This design was run with modified .lib files in place of the original ASAP7 PDK's. Gate delays, capacitances and power were changed (see the excerpt below), so these are not the results of the original ASAP7. The PDK's .lef, .gds and wire RC files are unchanged.

$ cat src/rtl/add_board_pkg.sv
// Shared definitions for the 3-bit adder board: clocking defaults, operand width
// and the per-bit debounce state encoding.
package add_board_pkg;

    localparam int BOARD_CLK_HZ     = 50_000_000;
    localparam int DEF_TICK_DIV     = BOARD_CLK_HZ / 1000;
    localparam int DEF_STABLE_TICKS = 20;
    localparam int OPW              = 3;

    typedef enum logic {
        IDLE = 1'b0,
        PEND = 1'b1
    } db_state_e;

endpackage

$ cat src/rtl/debounce_bit.sv
// Debounce FSM for one synchronised switch bit: a new level is accepted only after
// it has persisted for STABLE_TICKS debounce ticks without reverting.
module debounce_bit
    import add_board_pkg::*;
#(
    parameter int STABLE_TICKS = DEF_STABLE_TICKS
) (
    input  logic clk,
    input  logic rst,
    input  logic tick,
    input  logic s,
    output logic stable,
    output logic chg
);

    localparam int CNTW = $clog2(STABLE_TICKS);
    localparam logic [CNTW-1:0] CNT_LAST = CNTW'(STABLE_TICKS - 1);

    db_state_e       state_q, state_d;
    logic [CNTW-1:0] cnt_q, cnt_d;
    logic            stable_q, stable_d;
    logic            chg_q, chg_d;

    always_ff @(posedge clk) begin
        if (rst) begin
            state_q  <= IDLE;
            cnt_q    <= '0;
            stable_q <= 1'b0;
            chg_q    <= 1'b0;
        end else begin
            state_q  <= state_d;
            cnt_q    <= cnt_d;
            stable_q <= stable_d;
            chg_q    <= chg_d;
        end
    end

    // Any cycle where the input agrees with the stable level cancels a pending change.
    always_comb begin
        state_d  = state_q;
        cnt_d    = cnt_q;
        stable_d = stable_q;
        chg_d    = 1'b0;
        case (state_q)
            IDLE: begin
                cnt_d = '0;
                if (s != stable_q) begin
                    state_d = PEND;
                end
            end
            PEND: begin
                if (s == stable_q) begin
                    state_d = IDLE;
                    cnt_d   = '0;
                end else if (tick) begin
                    if (cnt_q == CNT_LAST) begin
                        stable_d = s;
                        chg_d    = 1'b1;
                        state_d  = IDLE;
                        cnt_d    = '0;
                    end else begin
                        cnt_d = cnt_q + CNTW'(1);
                    end
                end
            end
            default: begin
                state_d = IDLE;
                cnt_d   = '0;
            end
        endcase
    end

    assign stable = stable_q;
    assign chg    = chg_q;

endmodule

$ cat src/rtl/operand_debounce.sv
// Front end of the adder/display path: synchronises the six active-low DIP switches,
// debounces each bit and presents registered operands plus change/update strobes.
module operand_debounce
    import add_board_pkg::*;
#(
    parameter int TICK_DIV     = DEF_TICK_DIV,
    parameter int STABLE_TICKS = DEF_STABLE_TICKS
) (
    input  logic             clk,
    input  logic             rst,
    input  logic [2*OPW-1:0] sw_n,
    output logic [OPW-1:0]   a,
    output logic [OPW-1:0]   b,
    output logic [2*OPW-1:0] chg,
    output logic             upd
);

    localparam int NBITS = 2 * OPW;
    localparam int TCW   = $clog2(TICK_DIV);
    localparam logic [TCW-1:0] TCNT_LAST = TCW'(TICK_DIV - 1);

    logic [NBITS-1:0] sync1_q, sync2_q;
    logic [NBITS-1:0] s;
    logic [TCW-1:0]   tickCnt_q, tickCnt_d;
    logic             tick;
    logic [NBITS-1:0] stable;
    logic             upd_q;

    // Reset to the released (all-high) level so a held switch is seen as a fresh change.
    always_ff @(posedge clk) begin
        if (rst) begin
            sync1_q <= '1;
            sync2_q <= '1;
        end else begin
            sync1_q <= sw_n;
            sync2_q <= sync1_q;
        end
    end

    assign s = ~sync2_q;

    assign tick      = (tickCnt_q == TCNT_LAST);
    assign tickCnt_d = tick ? '0 : tickCnt_q + TCW'(1);

    always_ff @(posedge clk) begin
        if (rst) begin
            tickCnt_q <= '0;
            upd_q     <= 1'b0;
        end else begin
            tickCnt_q <= tickCnt_d;
            upd_q     <= |chg;
        end
    end

    for (genvar i = 0; i < NBITS; i++) begin : gBit
        debounce_bit #(
            .STABLE_TICKS(STABLE_TICKS)
        ) uBit (
            .clk   (clk),
            .rst   (rst),
            .tick  (tick),
            .s     (s[i]),
            .stable(stable[i]),
            .chg   (chg[i])
        );
    end

    assign a   = stable[OPW-1:0];
    assign b   = stable[NBITS-1:OPW];
    assign upd = upd_q;

endmodule
$ cat config.mk
export PLATFORM = asap7
export DESIGN_NAME = operand_debounce
export DESIGN_NICKNAME = d
export VERILOG_FILES = /design/src/rtl/add_board_pkg.sv /design/src/rtl/debounce_bit.sv /design/src/rtl/operand_debounce.sv
export SDC_FILE = /design/constraint.sdc
export NUM_CORES = 1
export LEC_CHECK = 0
export ABC_AREA = 0
export BUFFER_PORTS_ARGS = -buffer_cell BUFx4_ASAP7_75t_R
export CORE_MARGIN = 1.5
export CORE_UTILIZATION = 30
export CORNER = WC
export CTS_CLUSTER_DIAMETER = 10
export DETAILED_ROUTE_END_ITERATION = 16
export GPL_ROUTABILITY_DRIVEN = 0
export SLEW_MARGIN = 10
export SYNTH_ARGS = -nofsm -noshare
export SYNTH_HDL_FRONTEND = slang
export SYNTH_HIERARCHICAL = 1
export SYNTH_MINIMUM_KEEP_SIZE = 0
export SYNTH_SLANG_ARGS = --single-unit
export WC_NLDM_LIB_FILES = /design/modified/asap7sc7p5t_AO_RVT_SS_nldm_211120.lib /design/modified/asap7sc7p5t_INVBUF_RVT_SS_nldm_220122.lib /design/modified/asap7sc7p5t_OA_RVT_SS_nldm_211120.lib /design/modified/asap7sc7p5t_SIMPLE_RVT_SS_nldm_211120.lib /design/modified/asap7sc7p5t_SEQ_RVT_SS_nldm_220123.lib
$ cat constraint.sdc
# times in ps, capacitances in fF
create_clock -name clk -period 1340 [get_ports clk]
set_input_delay 268 -clock clk [delete_from_list [all_inputs] [get_ports clk]]
set_output_delay 268 -clock clk [all_outputs]
set_load 2 [all_outputs]
$ cat asap7_excerpts/config.mk
# From asap7/config.mk (excerpt)
# A value set with ?= is a default, which the design's own settings replace.
export DONT_USE_CELLS          = *x1p*_ASAP7* *xp*_ASAP7*
export DONT_USE_CELLS          += SDF* ICG*
export PLACE_DENSITY ?= 0.60
export MIN_ROUTING_LAYER       ?= M2
export MIN_CLK_ROUTING_LAYER   ?= M4
export MAX_ROUTING_LAYER       ?= M7
$ cat asap7_excerpts/tech.lef
# From asap7/lef/asap7_tech_1x_201209.lef (excerpt)
LAYER M2
  TYPE ROUTING ;
  DIRECTION HORIZONTAL ;
  WIDTH 0.018 ;
  PITCH 0.045 0.036 ;
END M2
LAYER M3
  TYPE ROUTING ;
  DIRECTION VERTICAL ;
  PITCH 0.036 ;
  WIDTH 0.018 ;
END M3
LAYER M4
  TYPE ROUTING ;
  DIRECTION HORIZONTAL ;
  PITCH 0.048 ;
  WIDTH 0.024 ;
END M4
LAYER M5
  TYPE ROUTING ;
  DIRECTION VERTICAL ;
  PITCH 0.048 ;
  WIDTH 0.024 ;
END M5
LAYER M6
  TYPE ROUTING ;
  DIRECTION HORIZONTAL ;
  PITCH 0.064 ;
  WIDTH 0.032 ;
END M6
LAYER M7
  TYPE ROUTING ;
  DIRECTION VERTICAL ;
  PITCH 0.064 ;
  WIDTH 0.032 ;
  TYPE ROUTING ;
  DIRECTION VERTICAL ;
END M7
# From asap7/lef/asap7sc7p5t_28_R_1x_220121a.lef (excerpt)
SITE asap7sc7p5t
  CLASS CORE ;
  SIZE 0.054 BY 0.270 ;
END asap7sc7p5t
$ cat asap7_excerpts/setRC.tcl
# From asap7/setRC.tcl (excerpt)
# kohm/um and fF/um, for estimates until the routed wires are extracted.
set_layer_rc -layer M2 -resistance 4.62311E-02 -capacitance 1.84542E-01
set_layer_rc -layer M3 -resistance 3.63251E-02 -capacitance 1.53955E-01
set_layer_rc -layer M4 -resistance 2.03083E-02 -capacitance 1.89434E-01
set_layer_rc -layer M5 -resistance 1.93005E-02 -capacitance 1.71593E-01
set_layer_rc -layer M6 -resistance 1.18619E-02 -capacitance 1.76146E-01
set_layer_rc -layer M7 -resistance 1.25311E-02 -capacitance 1.47030E-01
set_wire_rc -signal -resistance 3.23151E-02 -capacitance 1.73323E-01
set_wire_rc -clock -resistance 5.13971E-02 -capacitance 1.44549E-01
$ cat asap7_excerpts/modified/cells.lib
/* modified .lib (not the original values) */
/* Excerpt of the modified library that the flow read. Cells: for some kinds of gate, the type with
   the most total area after synthesis of run 1. Some cells of the worst setup path after layout of
   run 1 are included. Some of that path's arcs have their delay table, with only the index points
   near the path's slews and loads. Where several tables fit an arc's edges, the slowest sets its
   delay; tables that set no delay on this path are left out. Further tables are examples, with
   their first few index points only. Units and nominal conditions, the same in each file, are given
   once. Other cells, attributes and tables are omitted. */
/* /design/modified/asap7sc7p5t_AO_RVT_SS_nldm_211120.lib (modified) */
library (asap7sc7p5t_AO_RVT_SS_nldm_211120) {
  delay_model : table_lookup;
  capacitive_load_unit (1,ff);
  leakage_power_unit : "1pW";
  time_unit : "1ps";
  voltage_unit : "1V";
  nom_voltage : 0.63;
  lu_table_template (delay_template_7x7_x1) {
    variable_1 : input_net_transition;
    variable_2 : total_output_net_capacitance;
  }
  cell (AO31x2_ASAP7_75t_R) {
    area : 0.23328;
    leakage_power () {
      value : 4491.94;
    }
    pin (Y) {
      direction : output;
      function : "(A1 * A2 * A3) + (B)";
      timing () {
        related_pin : "A1";
        timing_sense : positive_unate;
        timing_type : combinational;
        cell_rise (delay_template_7x7_x1) {
          index_1 ("5, 10");
          index_2 ("1.44, 2.88, 5.76");
          values ( \
            "28.0613, 33.5015, 43.0058", \
            "29.2895, 34.726, 44.2325" \
          );
        }
      }
    }
    pin (A1) {
      direction : input;
      capacitance : 1.47578;
      rise_capacitance : 1.46337;
      fall_capacitance : 1.47578;
    }
    pin (A2) {
      direction : input;
      capacitance : 1.37118;
      rise_capacitance : 1.37118;
      fall_capacitance : 1.36781;
    }
    pin (A3) {
      direction : input;
      capacitance : 1.35775;
      rise_capacitance : 1.35775;
      fall_capacitance : 1.35109;
    }
    pin (B) {
      direction : input;
      capacitance : 1.23728;
      rise_capacitance : 1.23728;
      fall_capacitance : 1.23667;
    }
  }
}
/* /design/modified/asap7sc7p5t_INVBUF_RVT_SS_nldm_220122.lib (modified) */
library (asap7sc7p5t_INVBUF_RVT_SS_nldm_211120) {
  lu_table_template (delay_template_7x7_x1) {
    variable_1 : input_net_transition;
    variable_2 : total_output_net_capacitance;
  }
  power_lut_template (power_template_7x7_x1) {
    variable_1 : input_transition_time;
    variable_2 : total_output_net_capacitance;
  }
  cell (BUFx2_ASAP7_75t_R) {
    area : 0.0729;
    leakage_power () {
      value : 1772.75;
    }
    pin (Y) {
      direction : output;
      function : "A";
      timing () {
        related_pin : "A";
        timing_sense : positive_unate;
        timing_type : combinational;
        cell_rise (delay_template_7x7_x1) {
          index_1 ("40, 80, 160, 320");
          index_2 ("23.04, 46.08");
          values ( \
            "104.072, 175.679", \
            "114.235, 185.836", \
            "128.348, 199.814", \
            "147.784, 219.599" \
          );
        }
      }
    }
    pin (A) {
      direction : input;
      capacitance : 0.633125;
      rise_capacitance : 0.633125;
      fall_capacitance : 0.632969;
    }
  }
  cell (INVx1_ASAP7_75t_R) {
    area : 0.04374;
    leakage_power () {
      value : 990.021;
    }
    pin (Y) {
      direction : output;
      function : "!A";
      timing () {
        related_pin : "A";
        timing_sense : negative_unate;
        timing_type : combinational;
        cell_rise (delay_template_7x7_x1) {
          index_1 ("5, 10, 20");
          index_2 ("0.72, 1.44, 2.88");
          values ( \
            "11.8239, 17.4017, 28.4157", \
            "13.9295, 19.5459, 30.5724", \
            "18.0999, 23.8343, 34.8856" \
          );
        }
      }
      internal_power () {
        related_pin : "A";
        rise_power (power_template_7x7_x1) {
          index_1 ("5, 10, 20");
          index_2 ("0.72, 1.44");
          values ( \
            "0.0651973, 0.0662038", \
            "0.0633336, 0.0647682", \
            "0.061198, 0.0621899" \
          );
        }
      }
    }
    pin (A) {
      direction : input;
      capacitance : 0.601917;
      rise_capacitance : 0.601917;
      fall_capacitance : 0.601236;
    }
  }
}
/* /design/modified/asap7sc7p5t_OA_RVT_SS_nldm_211120.lib (modified) */
library (asap7sc7p5t_OA_RVT_SS_nldm_211120) {
  lu_table_template (delay_template_7x7_x1) {
    variable_1 : input_net_transition;
    variable_2 : total_output_net_capacitance;
  }
  cell (OA211x2_ASAP7_75t_R) {
    area : 0.11664;
    pin (Y) {
      direction : output;
      function : "(A1 * B * C) + (A2 * B * C)";
      timing () {
        related_pin : "B";
        timing_sense : positive_unate;
        timing_type : combinational;
        when : "(A1 * A2 * C)";
        cell_fall (delay_template_7x7_x1) {
          index_1 ("20, 40, 80");
          index_2 ("1.44, 2.88");
          values ( \
            "36.8458, 40.8283", \
            "41.3414, 45.3212", \
            "51.0702, 54.9449" \
          );
        }
      }
    }
    pin (A1) {
      direction : input;
      capacitance : 0.583748;
      rise_capacitance : 0.58057;
      fall_capacitance : 0.583748;
    }
    pin (A2) {
      direction : input;
      capacitance : 0.62101;
      rise_capacitance : 0.62101;
      fall_capacitance : 0.620429;
    }
    pin (B) {
      direction : input;
      capacitance : 0.470775;
      rise_capacitance : 0.470775;
      fall_capacitance : 0.464316;
    }
    pin (C) {
      direction : input;
      capacitance : 0.483951;
      rise_capacitance : 0.483951;
      fall_capacitance : 0.475067;
    }
  }
  cell (OA31x2_ASAP7_75t_R) {
    area : 0.2187;
    leakage_power () {
      value : 3426.04;
    }
    pin (Y) {
      direction : output;
      function : "(A1 * B1) + (A2 * B1) + (A3 * B1)";
    }
    pin (A1) {
      direction : input;
      capacitance : 1.05928;
      rise_capacitance : 1.04645;
      fall_capacitance : 1.05928;
    }
    pin (A2) {
      direction : input;
      capacitance : 1.06478;
      rise_capacitance : 1.05492;
      fall_capacitance : 1.06478;
    }
    pin (A3) {
      direction : input;
      capacitance : 1.29528;
      rise_capacitance : 1.29528;
      fall_capacitance : 1.29123;
    }
    pin (B1) {
      direction : input;
      capacitance : 0.601344;
      rise_capacitance : 0.601344;
      fall_capacitance : 0.59399;
    }
  }
}
/* /design/modified/asap7sc7p5t_SIMPLE_RVT_SS_nldm_211120.lib (modified) */
library (asap7sc7p5t_SIMPLE_RVT_SS_nldm_211120) {
  lu_table_template (delay_template_7x7_x1) {
    variable_1 : input_net_transition;
    variable_2 : total_output_net_capacitance;
  }
  power_lut_template (power_template_7x7_x1) {
    variable_1 : input_transition_time;
    variable_2 : total_output_net_capacitance;
  }
  cell (AND3x1_ASAP7_75t_R) {
    area : 0.08748;
    leakage_power () {
      value : 1296.71;
    }
    pin (Y) {
      direction : output;
      function : "(A * B * C)";
      timing () {
        related_pin : "A";
        timing_sense : positive_unate;
        timing_type : combinational;
        cell_rise (delay_template_7x7_x1) {
          index_1 ("20, 40");
          index_2 ("11.52, 23.04, 46.08");
          values ( \
            "69.4291, 116.572, 210.73", \
            "73.1776, 120.328, 214.493" \
          );
        }
      }
      internal_power () {
        related_pin : "C";
        rise_power (power_template_7x7_x1) {
          index_1 ("5, 10");
          index_2 ("0.72, 1.44");
          values ( \
            "0.0581551, 0.0603162", \
            "0.0567672, 0.0588803" \
          );
        }
      }
    }
    pin (A) {
      direction : input;
      capacitance : 0.718755;
      rise_capacitance : 0.71663;
      fall_capacitance : 0.718755;
    }
    pin (B) {
      direction : input;
      capacitance : 0.669584;
      rise_capacitance : 0.669584;
      fall_capacitance : 0.657599;
    }
    pin (C) {
      direction : input;
      capacitance : 0.668549;
      rise_capacitance : 0.668549;
      fall_capacitance : 0.654248;
    }
  }
  cell (NAND2x1_ASAP7_75t_R) {
    area : 0.08748;
    leakage_power () {
      value : 1856.22;
    }
    pin (Y) {
      direction : output;
      function : "(!A) + (!B)";
      timing () {
        related_pin : "A";
        timing_sense : negative_unate;
        timing_type : combinational;
        cell_fall (delay_template_7x7_x1) {
          index_1 ("160, 320");
          index_2 ("1.44, 2.88, 5.76");
          values ( \
            "31.5083, 41.8951, 58.1905", \
            "38.7012, 53.6094, 76.2585" \
          );
        }
      }
    }
    pin (A) {
      direction : input;
      capacitance : 1.3966;
      rise_capacitance : 1.3966;
      fall_capacitance : 1.34755;
    }
    pin (B) {
      direction : input;
      capacitance : 1.39591;
      rise_capacitance : 1.39577;
      fall_capacitance : 1.39591;
    }
  }
  cell (NOR2x1_ASAP7_75t_R) {
    area : 0.08748;
    leakage_power () {
      value : 1893.54;
    }
    pin (Y) {
      direction : output;
      function : "(!A * !B)";
      timing () {
        related_pin : "B";
        timing_sense : negative_unate;
        timing_type : combinational;
        cell_rise (delay_template_7x7_x1) {
          index_1 ("40, 80, 160");
          index_2 ("0.72, 1.44");
          values ( \
            "21.5179, 28.205", \
            "26.6871, 35.4822", \
            "32.4429, 44.4407" \
          );
        }
      }
    }
    pin (A) {
      direction : input;
      capacitance : 0.940205;
      rise_capacitance : 0.913092;
      fall_capacitance : 0.940205;
    }
    pin (B) {
      direction : input;
      capacitance : 0.955654;
      rise_capacitance : 0.955654;
      fall_capacitance : 0.953931;
    }
  }
  cell (OR4x1_ASAP7_75t_R) {
    area : 0.10206;
    leakage_power () {
      value : 1218.88;
    }
    pin (Y) {
      direction : output;
      function : "(A) + (B) + (C) + (D)";
      timing () {
        related_pin : "A";
        timing_sense : positive_unate;
        timing_type : combinational;
        cell_fall (delay_template_7x7_x1) {
          index_1 ("80, 160, 320");
          index_2 ("1.44, 2.88, 5.76, 11.52");
          values ( \
            "84.7679, 96.5525, 115.833, 149.914", \
            "101.154, 113.315, 133.262, 168.285", \
            "125.704, 138.339, 158.831, 193.552" \
          );
        }
      }
    }
    pin (A) {
      direction : input;
      capacitance : 0.581687;
      rise_capacitance : 0.581687;
      fall_capacitance : 0.578729;
    }
    pin (B) {
      direction : input;
      capacitance : 0.535374;
      rise_capacitance : 0.528655;
      fall_capacitance : 0.535374;
    }
    pin (C) {
      direction : input;
      capacitance : 0.531146;
      rise_capacitance : 0.522844;
      fall_capacitance : 0.531146;
    }
    pin (D) {
      direction : input;
      capacitance : 0.551193;
      rise_capacitance : 0.541056;
      fall_capacitance : 0.551193;
    }
  }
  cell (XNOR2x2_ASAP7_75t_R) {
    area : 0.16038;
    leakage_power () {
      value : 5280.74;
    }
    pin (Y) {
      direction : output;
      function : "(A * B) + (!A * !B)";
      timing () {
        related_pin : "A";
        timing_sense : positive_unate;
        timing_type : combinational;
        when : "B";
        cell_rise (delay_template_7x7_x1) {
          index_1 ("5, 10, 20");
          index_2 ("1.44, 2.88");
          values ( \
            "27.7143, 32.829", \
            "28.8644, 33.9809", \
            "31.1313, 36.2384" \
          );
        }
      }
    }
    pin (A) {
      direction : input;
      capacitance : 1.05556;
      rise_capacitance : 1.05461;
      fall_capacitance : 1.05556;
    }
    pin (B) {
      direction : input;
      capacitance : 1.00479;
      rise_capacitance : 1.00479;
      fall_capacitance : 0.905168;
    }
  }
}
/* /design/modified/asap7sc7p5t_SEQ_RVT_SS_nldm_220123.lib (modified) */
library (asap7sc7p5t_SEQ_RVT_SS_nldm_220123) {
  lu_table_template (delay_template_7x7) {
    variable_1 : input_net_transition;
    variable_2 : total_output_net_capacitance;
  }
  power_lut_template (passive_power_template_7x1) {
    variable_1 : input_transition_time;
  }
  cell (DFFHQNx1_ASAP7_75t_R) {
    area : 0.2916;
    leakage_power () {
      value : 3274.17;
    }
    pin (QN) {
      direction : output;
      function : "IQN";
      timing () {
        related_pin : "CLK";
        timing_sense : non_unate;
        timing_type : rising_edge;
        cell_fall (delay_template_7x7) {
          index_1 ("40, 80");
          index_2 ("2.88, 5.76");
          values ( \
            "116.954, 138.678", \
            "129.066, 150.788" \
          );
        }
      }
    }
    pin (CLK) {
      direction : input;
      capacitance : 0.611894;
      rise_capacitance : 0.611797;
      fall_capacitance : 0.611894;
      internal_power () {
        when : "(!D * !QN)";
        fall_power (passive_power_template_7x1) {
          index_1 ("5, 10");
          values ( \
            "0.320424, 0.318931" \
          );
        }
      }
    }
    pin (D) {
      direction : input;
      capacitance : 0.718875;
      rise_capacitance : 0.718875;
      fall_capacitance : 0.71056;
    }
    ff (IQN,IQNN) {
      clocked_on : "CLK";
      next_state : "!D";
    }
  }
}
# results with the modified .lib
* Cells and area after synthesis of run 1, for the excerpt's cell types
** Instances and area
- DFFHQNx1 :: count 77, area of all instances 22.453 sq um
- AND3x1 :: count 33, area of all instances 2.887 sq um
- INVx1 :: count 60, area of all instances 2.624 sq um
- OR4x1 :: count 23, area of all instances 2.347 sq um
- NOR2x1 :: count 26, area of all instances 2.274 sq um
- XNOR2x2 :: count 13, area of all instances 2.085 sq um
- NAND2x1 :: count 15, area of all instances 1.312 sq um
- OA31x2 :: count 6, area of all instances 1.312 sq um
- OA211x2 :: count 7, area of all instances 0.816 sq um
- AO31x2 :: count 1, area of all instances 0.233 sq um
- BUFx2 :: count 2, area of all instances 0.146 sq um
- other types (19) :: count 120, area of all instances 12.932 sq um
- total :: count 383, area of all instances 51.424 sq um

* Cell delays on the worst setup path of the routed design of run 1
Extracted parasitics: loads include the wires, and delays are computed at the effective capacitance, not at the whole load.
** Start of the path
- Kind :: register to register
- Launch clock arrival :: 95.9 ps
** Arc by arc
- DFFHQNx1 :: pins CLK to QN, edges rise to fall, wire delay to the input 0.0 ps, input slew 42.9 ps, fanout 6, load capacitance 5.00 fF, cell delay 133.6 ps
- OR4x1 :: pins A to Y, edges fall to fall, wire delay to the input 0.2 ps, input slew 88.8 ps, fanout 5, load capacitance 4.79 fF, cell delay 111.0 ps
- NOR2x1 :: pins B to Y, edges fall to rise, wire delay to the input 0.4 ps, input slew 76.7 ps, fanout 1, load capacitance 0.77 fF, cell delay 26.8 ps
- AND3x1 :: pins A to Y, edges rise to rise, wire delay to the input 0.1 ps, input slew 35.1 ps, fanout 15, load capacitance 13.49 fF, cell delay 78.9 ps
- BUFx2 :: pins A to Y, edges rise to rise, wire delay to the input 1.7 ps, input slew 133.7 ps, fanout 28, load capacitance 25.27 fF, cell delay 128.3 ps
- NAND2x1 :: pins A to Y, edges rise to fall, wire delay to the input 5.2 ps, input slew 190.8 ps, fanout 4, load capacitance 3.37 fF, cell delay 46.9 ps
- OR4x1 :: pins C to Y, edges fall to fall, wire delay to the input 0.5 ps, input slew 55.2 ps, fanout 1, load capacitance 0.59 fF, cell delay 72.9 ps
- OA211x2 :: pins B to Y, edges fall to fall, wire delay to the input 0.0 ps, input slew 24.9 ps, fanout 1, load capacitance 0.92 fF, cell delay 36.5 ps
** At the end point
- Arrival :: 739.1 ps
- Data required time :: 1434.1 ps
- Path slack :: 694.9 ps

# results with the modified .lib
==> results of run 1 <==
[metrics by stage]
step | total power [mW] | hold slack (ps)
floorplan | 0.04320 | 79.23
global placement | 0.04410 | 79.72
detailed placement | 0.04413 | 79.69
CTS | 0.07661 | 76.71
global route | 0.07861 | 81.12
finish | 0.07568 | 75.66
[logic make-up (layout without fill, tap and decap cells)]
family | Yosys count | after routing | synth area share
AND/OR/NAND/NOR | 180 | 180 | 0.3380
flip-flops | 77 | 77 | 0.4366
buffers and inverters | 70 | 103 | 0.06691
AO/OA/AOI/OAI | 33 | 33 | 0.08676
XOR/XNOR | 23 | 23 | 0.07173
[per-layer routing]
layer  up-vias  global-route usage
M1        1357                   -
M7           -                   0
M4          14             0.01920
M2        1663             0.09626
M5           0             0.01009
M3         123             0.07485
M6           0                   0
[state kept, by name, indices dropped and copies added (netlist names)]
register           flops
gBit.uBit/chg          6
gBit.uBit/cnt_q       30
gBit.uBit/stable       6
gBit.uBit/state_q      6
sync1_q                6
sync2_q                6
tickCnt_q             16
upd                    1
[cell usage after synthesis]
master and number:
AND2x2 24, AND2x4 1, AND3x1 33, AND3x2 1
AND4x1 15, AND5x1 6, AO21x1 1, AO31x2 1
AOI21x1 1, BUFx2 2, BUFx3 1, BUFx6f 1
DFFHQNx1 77, INVx1 60, INVx3 6, NAND2x1 15
NOR2x1 26, NOR3x1 7, OA211x2 7, OA21x2 6
OA31x2 6, OAI21x1 11, OR2x2 7, OR3x1 14
OR4x1 23, OR4x2 1, OR5x1 1, OR5x2 6
XNOR2x2 13, XOR2x2 10
[power by group]
part / switching, mW / internal (mW) / total, mW
Sequential: 0.000726 / 0.0382 / 0.0391
Combinational: 0.00170 / 0.00102 / 0.00335
Clock: 0.0241 / 0.00907 / 0.0332
[worst reg2reg max path: cells and delay by family, from the launching register on]
| family | cells | stage delay (ps) |
|---|---|---|
| simple gates | 5 | 343 |
| buf+inv | 1 | 130 |
| flops | 1 | 134 |
| compound gates | 1 | 37 |
[worst paths after layout]
| check | start | end |
|---|---|---|
| max reg2reg | tickCnt_q[0] | gBit[1].uBit/stable |
| min | sync1_q[5] | sync2_q[5] |
| min reg2reg | sync1_q[5] | sync2_q[5] |
| max | tickCnt_q[0] | gBit[1].uBit/stable |
[layout make-up]
| cell class | instances | area [um^2] | share of cell area |
|---|---|---|---|
| Clock buffer | 9 | 0.9185 | 0.01593 |
| Timing Repair Buffer | 21 | 2.114 | 0.03665 |
| Sequential cell | 77 | 22.45 | 0.3893 |
| Inverter | 66 | 3.062 | 0.05308 |
| Multi-Input combinational cell | 236 | 25.53 | 0.4426 |
| Clock inverter | 7 | 0.8019 | 0.01390 |
| Tap cell | 96 | 2.799 | 0.04853 |
==> results.toml, run 1 <==
[power]
power_density_mw_per_mm2 = 1312
power.leakage_nw = 859.1
ir_worst_vdd_mv = 0.5589

[global_route]
grt_pass1_wl_um = 1403
grt_max_degree = 29
gr-usage-all-layers = 0.04102
grt_pass1_vias = 3011
overflow = 0

[sta]
hold_viol = 0
skew_ps = 8.396
tightest_slew_ps = 234.1
min_period_ps = 645.1
fin_setup_tns_ps = 0
fmax_mhz = 1550
rsz0062_at_grt = "no"
fin_crit_sh = 0.4814
setup_viol = 0
drv_slew = 0
setup_ws_ps = 694.9
slew_headroom = 0.2684

[clock_network]
clock_sinks = 77
cts_buffers = 9
clk_latency_ps = 98
clk_pin_slew_worst_paths_ps = 43
htreeDepth = 3
cts_tree = "done"
ctsHoldBuffers = 0
cts.repair.resized = 0
root_buffer = "BUFx4"
cts_buffer_depth = 2
cts_setup_buffers = 0

[worst_setup_path]
slowest_stage = "DFFHQNx1"
worstPathCellList = "OR4x1, NOR2x1, AND3x1, BUFx2, NAND2x1, OR4x1, OA211x2"
path_delay_family = "simple AND/OR/NAND/NOR gates"
worst-path-max-fanout = 28
crit_path_start_kind = "flip-flop"
slowest_delay_ps = 134
rr_worst_depth = 7
r2r_slack_ps = 695
path_class = "flip-flop to flip-flop"
critical_path_depth = 7
arrival_ps = 739
crit_path_end_kind = "flip-flop"
path_buf_inv = 1
worstPathRequired_ps = 1434
cpMostUsedCell = "OR4x1"

[finish]
fillers = 752
final_common_cell = "DFFHQNx1"
syn2layout_area_growth_pct = 12.16
design.final.nets = 419
fin_cells = 512
layout_common_cells = "77 x DFFHQNx1, 61 x INVx1, 33 x AND3x1"
n_antenna_cell = 0
final_util = 0.3406
final_cell_area_um2 = 57.68
drive_above_1_share = 0.3005

[synth]
netlist_area_um2 = 51.42
synth-seq-area-share = 0.4366
syn_avg_cell_area_um2 = 0.1343
synth_top_area_share = 0.4366
ys_top_cells_by_area = "DFFHQNx1 44%, AND3x1 5.6%, INVx1 5.1%"
synth_seq_cells = 77
yosysWarnings = 38
syn-num-nets = 391
yosysUniqueCellTypes = 30
syn_inst = 383
yosys.area.top_type = "DFFHQNx1"

[die]
design.die.area_um2 = 259.0
die_h_um = 16.09
core-area_um2 = 169.4
fp.dieW_um = 16.09
initial_core_util = 0.3036
pin_count = 21
rows = 48

[route]
first_pass_iters = 3
vias = 3157
drc = 0
finalWirelength_um = 822
drt-wirelength-per-cell_um = 1.605
dr_wl_m3_um = 379
drtIter0Drc = 58
wirelength_m2_um = 371
ant_nets = 0
wl_m4_um = 57
vias_per_cell = 6.166
dr.max_layer_used = "M5"

[job]
maxCapViolCount = 0

[place]
dp.cells = 496
place_area_um2 = 55.96
hpwl_um = 595
preCtsSetupSlack_ps = 702.2
portBuffers = 20

[run_status]
status = "finished clean"

[min_path]
hold_path_class = "flip-flop to flip-flop"
hold_path_depth = 1
Power figures use the tool's default switching activity.
==> inputs of run 2 (changes only) <==
- ABC_AREA: 0 -> 1
- clock period: 1340 -> 570 ps (I/O delays scaled with it)
# results with the modified .lib
==> results.toml, run 2 <==
[run_status]
status = "finished clean"

[power]
power.leakage_nw = 1149
ir_worst_vdd_mv = 1.078
power_density_mw_per_mm2 = 2713

[global_route]
overflow = 0
grt_pass1_wl_um = 1657
grt_pass1_vias = 3742
grt_max_degree = 25
gr-usage-all-layers = 0.04117

[clock_network]
root_buffer = "BUFx4"
ctsHoldBuffers = 0
cts.repair.resized = 0
cts_setup_buffers = 0
clock_sinks = 77
htreeDepth = 3
clk_latency_ps = 98
clk_pin_slew_worst_paths_ps = 45
cts_tree = "done"
cts_buffer_depth = 2
cts_buffers = 9

[finish]
design.final.nets = 528
largest_reg_flops = 30
n_antenna_cell = 0
largestRegisters = "gBit.uBit/cnt_q (30), tickCnt_q (16)"
fillers = 895
final_util = 0.3362
drive_above_1_share = 0.4629
syn2layout_area_growth_pct = 8.848
top_register = "gBit.uBit/cnt_q"
final_common_cell = "DFFHQNx1"
layout_common_cells = "77 x DFFHQNx1, 59 x INVx1, 51 x AND2x2"

[sta]
min_period_ps = 465.2
drv_slew = 0
setup_viol = 0
tightest_slew_ps = 140.2
skew_ps = 7.490
setup_ws_ps = 104.8
rsz0062_at_grt = "no"
fin_crit_sh = 0.8161
fin_setup_tns_ps = 0
fmax_mhz = 2150
slew_headroom = 0.5618
hold_viol = 0

[worst_setup_path]
crit_path_start_kind = "flip-flop"
crit_path_end_kind = "flip-flop"
arrival_ps = 541
rr_startpoint = "tickCnt_q[9]"
reg2reg_to = "gBit[0].uBit/cnt_q[0]"
cpMostUsedCell = "AND2x2"
slowest_delay_ps = 123
worst-path-max-fanout = 24
worstPathCellList = "NOR2x1, AND2x2, NAND2x1, NOR2x2, BUFx5, AND2x2, INVx1, AND4x2"
critPathLaunch = "tickCnt_q[9]"
r2r_slack_ps = 105
path_buf_inv = 2
critical_path_depth = 8
endpoint = "gBit[0].uBit/cnt_q[0]"
rr_worst_depth = 8
slowest_stage = "DFFHQNx1"
path_delay_family = "simple AND/OR/NAND/NOR gates"
worstPathRequired_ps = 645
path_class = "flip-flop to flip-flop"

[job]
maxCapViolCount = 0

[synth]
netlist_area_um2 = 62.29
yosysUniqueCellTypes = 23
synth_ff_type = "DFFHQNx1"
syn-num-nets = 502
yosys.area.top_type = "DFFHQNx1"
synth-seq-area-share = 0.3605
yosysWarnings = 38
synth_seq_cells = 77
synth_top_area_share = 0.3605
ys_top_cells_by_area = "DFFHQNx1 36%, OA21x2 7.2%, AND2x2 7.2%"
syn_avg_cell_area_um2 = 0.1261
syn_inst = 494
postSynth.asyncResetShare = 0
yosysMostFrequentCell = "DFFHQNx1"
ys_top_cells_by_count = "77 x DFFHQNx1, 59 x INVx1, 51 x AND2x2"

[route]
drtIter0Drc = 72
vias_per_cell = 5.833
drt-wirelength-per-cell_um = 1.526
ant_nets = 0
drc = 0
first_pass_iters = 4
finalWirelength_um = 960
vias = 3669

[die]
pin_count = 21
design.die.area_um2 = 303.0
core-area_um2 = 201.7
initial_core_util = 0.3088
die_h_um = 17.41
fp.dieW_um = 17.41
rows = 52

[place]
hpwl_um = 734.2
preCtsSetupSlack_ps = 114.8
portBuffers = 20

[min_path]
hold_path_class = "input pin to flip-flop"
==> run 2: cell type report <==
cell class | instances | area, um^2 | area share
inverter | 90 | 4.913 | 0.07247
tap | 104 | 3.033 | 0.04473
clock buffer | 11 | 1.152 | 0.01699
clock inverter | 5 | 0.6853 | 0.01011
multi-input combinational | 321 | 33.40 | 0.4927
timing repair buffer | 21 | 2.158 | 0.03183
sequential | 77 | 22.45 | 0.3312
==> run 2: worst reg2reg max path, stage delays in order, from the launching register on <==
cell and delay (ps):
DFFHQNx1 123, NOR2x1 49, AND2x2 30, NAND2x1 32
NOR2x2 22, BUFx5 76, AND2x2 44, INVx1 31
AND4x2 37
==> run 2: metal layers <==
metal	track usage	vias to the layer above	wire length [um]
M5	0.008368	0	14
M7	0	-	0
M1	-	1626	-
M2	0.08973	1952	415
M3	0.08204	73	475
M4	0.01983	18	54
M6	0	0	0
==> run 2: cells by family after synthesis <==
kind of cell / share of synthesized area
buffers and inverters: 0.1042
flip-flops: 0.3605
XOR/XNOR: 0.03605
AND/OR/NAND/NOR: 0.3560
AO/OA/AOI/OAI: 0.1433
==> run 2: worst min path at each step <==
stage	start	end	slack, ps	cells after the start
floorplan	sync1_q[0]	sync2_q[0]	79	1
global placement	sync1_q[5]	sync2_q[5]	80	1
detailed placement	sync1_q[5]	sync2_q[5]	80	1
CTS	sw_n[2]	sync1_q[2]	54	2
global route	sw_n[2]	sync1_q[2]	49	2
finish	sw_n[2]	sync1_q[2]	58	2
==> run 2: stage by stage <==
step                cells  hold WS (ps)  power (mW)  area, um^2
global placement      613         79.85      0.1058       65.96
floorplan             494         79.23      0.1034       62.34
detailed placement    613         79.95      0.1059       65.96
finish                629         58.23      0.1839       67.80
global route          629         48.83      0.1908       67.80
CTS                   629         53.52      0.1866       67.80
==> run 2: power breakdown <==
part	internal [mW]	switching (mW)	total, mW	leakage (nW)
combinational	0.00333	0.00611	0.0103	908
clock	0.0247	0.0573	0.0821	28.6
sequential	0.0897	0.00160	0.0915	212
==> inputs of run 3 (changes only) <==
- clock period: 570 -> 375 ps (I/O delays scaled with it)
# results with the modified .lib
==> results.toml, run 3 (synthesized netlist as in run 2, its figures left out) <==
[die]
rows = 52
fp.dieW_um = 17.41
design.die.area_um2 = 303.0
initial_core_util = 0.3088
die_h_um = 17.41
pin_count = 21
core-area_um2 = 201.7

[clock_network]
cts_tree = "done"
ctsHoldBuffers = 0
htreeDepth = 3
clk_latency_ps = 98
cts_buffers = 9
clock_sinks = 77
root_buffer = "BUFx4"
cts_buffer_depth = 2
clk_pin_slew_worst_paths_ps = 43

[finish]
seq_area_um2 = 22.45
final_common_cell = "DFFHQNx1"
syn2layout_area_growth_pct = 14.63
final_cell_area_um2 = 71.40
drive_above_1_share = 0.5417
layout_common_cells = "77 x DFFHQNx1, 48 x INVx1, 48 x AND2x2"
top_register = "gBit.uBit/cnt_q"
largest_reg_flops = 30
fillers = 937
design.final.nets = 566
multi_input_area_um2 = 34.02
final_util = 0.3540
n_antenna_cell = 0
largestRegisters = "gBit.uBit/cnt_q (30), tickCnt_q (16)"

[sta]
slew_headroom = 0.6820
rsz0062_at_grt = "yes"
hold_viol = 0
worst_hold_slack_ps = 19.42
min_period_ps = 370.0
skew_ps = 8.174
setup_viol = 0
drv_slew = 0
fin_crit_sh = 0.9867
fmax_mhz = 2703
tightest_slew_ps = 101.8

[run_status]
status = "finished clean"

[route]
drc = 0
first_pass_iters = 4
vias_per_cell = 5.790
wirelength_m2_um = 431
finalWirelength_um = 978
dr_wl_m3_um = 477
drtIter0Drc = 63
wl_m4_um = 50
ant_nets = 0
vias = 3862
drt-wirelength-per-cell_um = 1.466

[place]
hpwl_um = 761.9
place_area_um2 = 68.61
portBuffers = 20

[worst_setup_path]
worstPathRequired_ps = 447
reg2reg_to = "gBit[1].uBit/cnt_q[4]"
arrival_ps = 442
rr_worst_depth = 10
path_class = "flip-flop to flip-flop"
rr_startpoint = "tickCnt_q[2]"
worst-path-max-fanout = 8
critPathLaunch = "tickCnt_q[2]"
endpoint = "gBit[1].uBit/cnt_q[4]"
r2r_slack_ps = 5
crit_path_end_kind = "flip-flop"
crit_path_start_kind = "flip-flop"

[global_route]
grt_max_degree = 20
grt_pass1_vias = 3813
gr-usage-all-layers = 0.04168
overflow = 0
grt_pass1_wl_um = 1683

[power]
power.leakage_nw = 1244
ir_worst_vdd_mv = 1.795
fin_total_pwr_mw = 0.2747
power_density_mw_per_mm2 = 3847

[min_path]
hold_path_class = "input pin to flip-flop"

[job]
maxCapViolCount = 0
## run 3: final cells by class
class,instances,area share
Inverter,90,0.07372
Multi-Input combinational cell,321,0.4764
Timing Repair Buffer,59,0.07168
Sequential cell,77,0.3145
Clock inverter,5,0.005105
Tap cell,104,0.04247
Clock buffer,11,0.01613
## run 3: where the power goes
group          leakage [nW]  switching (mW)  total (mW)  internal [mW]
Clock                  24.9          0.0821       0.118         0.0362
Sequential              212         0.00218       0.139          0.136
Combinational          1010          0.0102      0.0175        0.00630
Total                  1240          0.0945       0.275          0.179
## run 3: worst min-delay path by stage
stage | from | endpoint | slack [ps] | cells past startpoint
after floorplan | sync1_q[0] | sync2_q[0] | 79 | 1
after global placement | sync1_q[1] | sync2_q[1] | 81 | 1
after detailed placement | sync1_q[1] | sync2_q[1] | 81 | 1
after CTS | sw_n[1] | sync1_q[1] | 16 | 2
after global routing | sw_n[1] | sync1_q[1] | 10 | 2
final | sw_n[1] | sync1_q[1] | 19 | 2
## run 3: through the flow
step	setup slack (ps)	TNS (ps)	instances
5_1_grt	-10.47	-156.0	667
3_3_place_gp	6.769	0	642
2_1_floorplan	-107.5	-4199	494
4_1_cts	1.586	0	665
3_5_place_dp	1.442	0	642
6_report	5.003	0	667
## run 3: per-layer routing
metal	global-route usage	part of all wire
M2	0.09157	0.44
M3	0.08254	0.49
M4	0.01725	0.051
M5	0.01129	0.018
M6	0	0
M7	0	0
## run 3: repair_timing
item	in CTS	in global routing
cloned	0	0
setup buffers	7	2
gates resized for setup	6	21
pin swaps	2	11
setup endpoints to repair	17	29
## run 3: critical path, stage by stage (launching register included)
cell and delay (ps):
DFFHQNx1 106, NOR2x1 34, AND2x4 28, NAND2x2 14, NOR2x2 31, BUFx6f 46
INVx8 21, NAND2x2 20, AND2x4 22, NAND2x2 10, OAI21x1 7
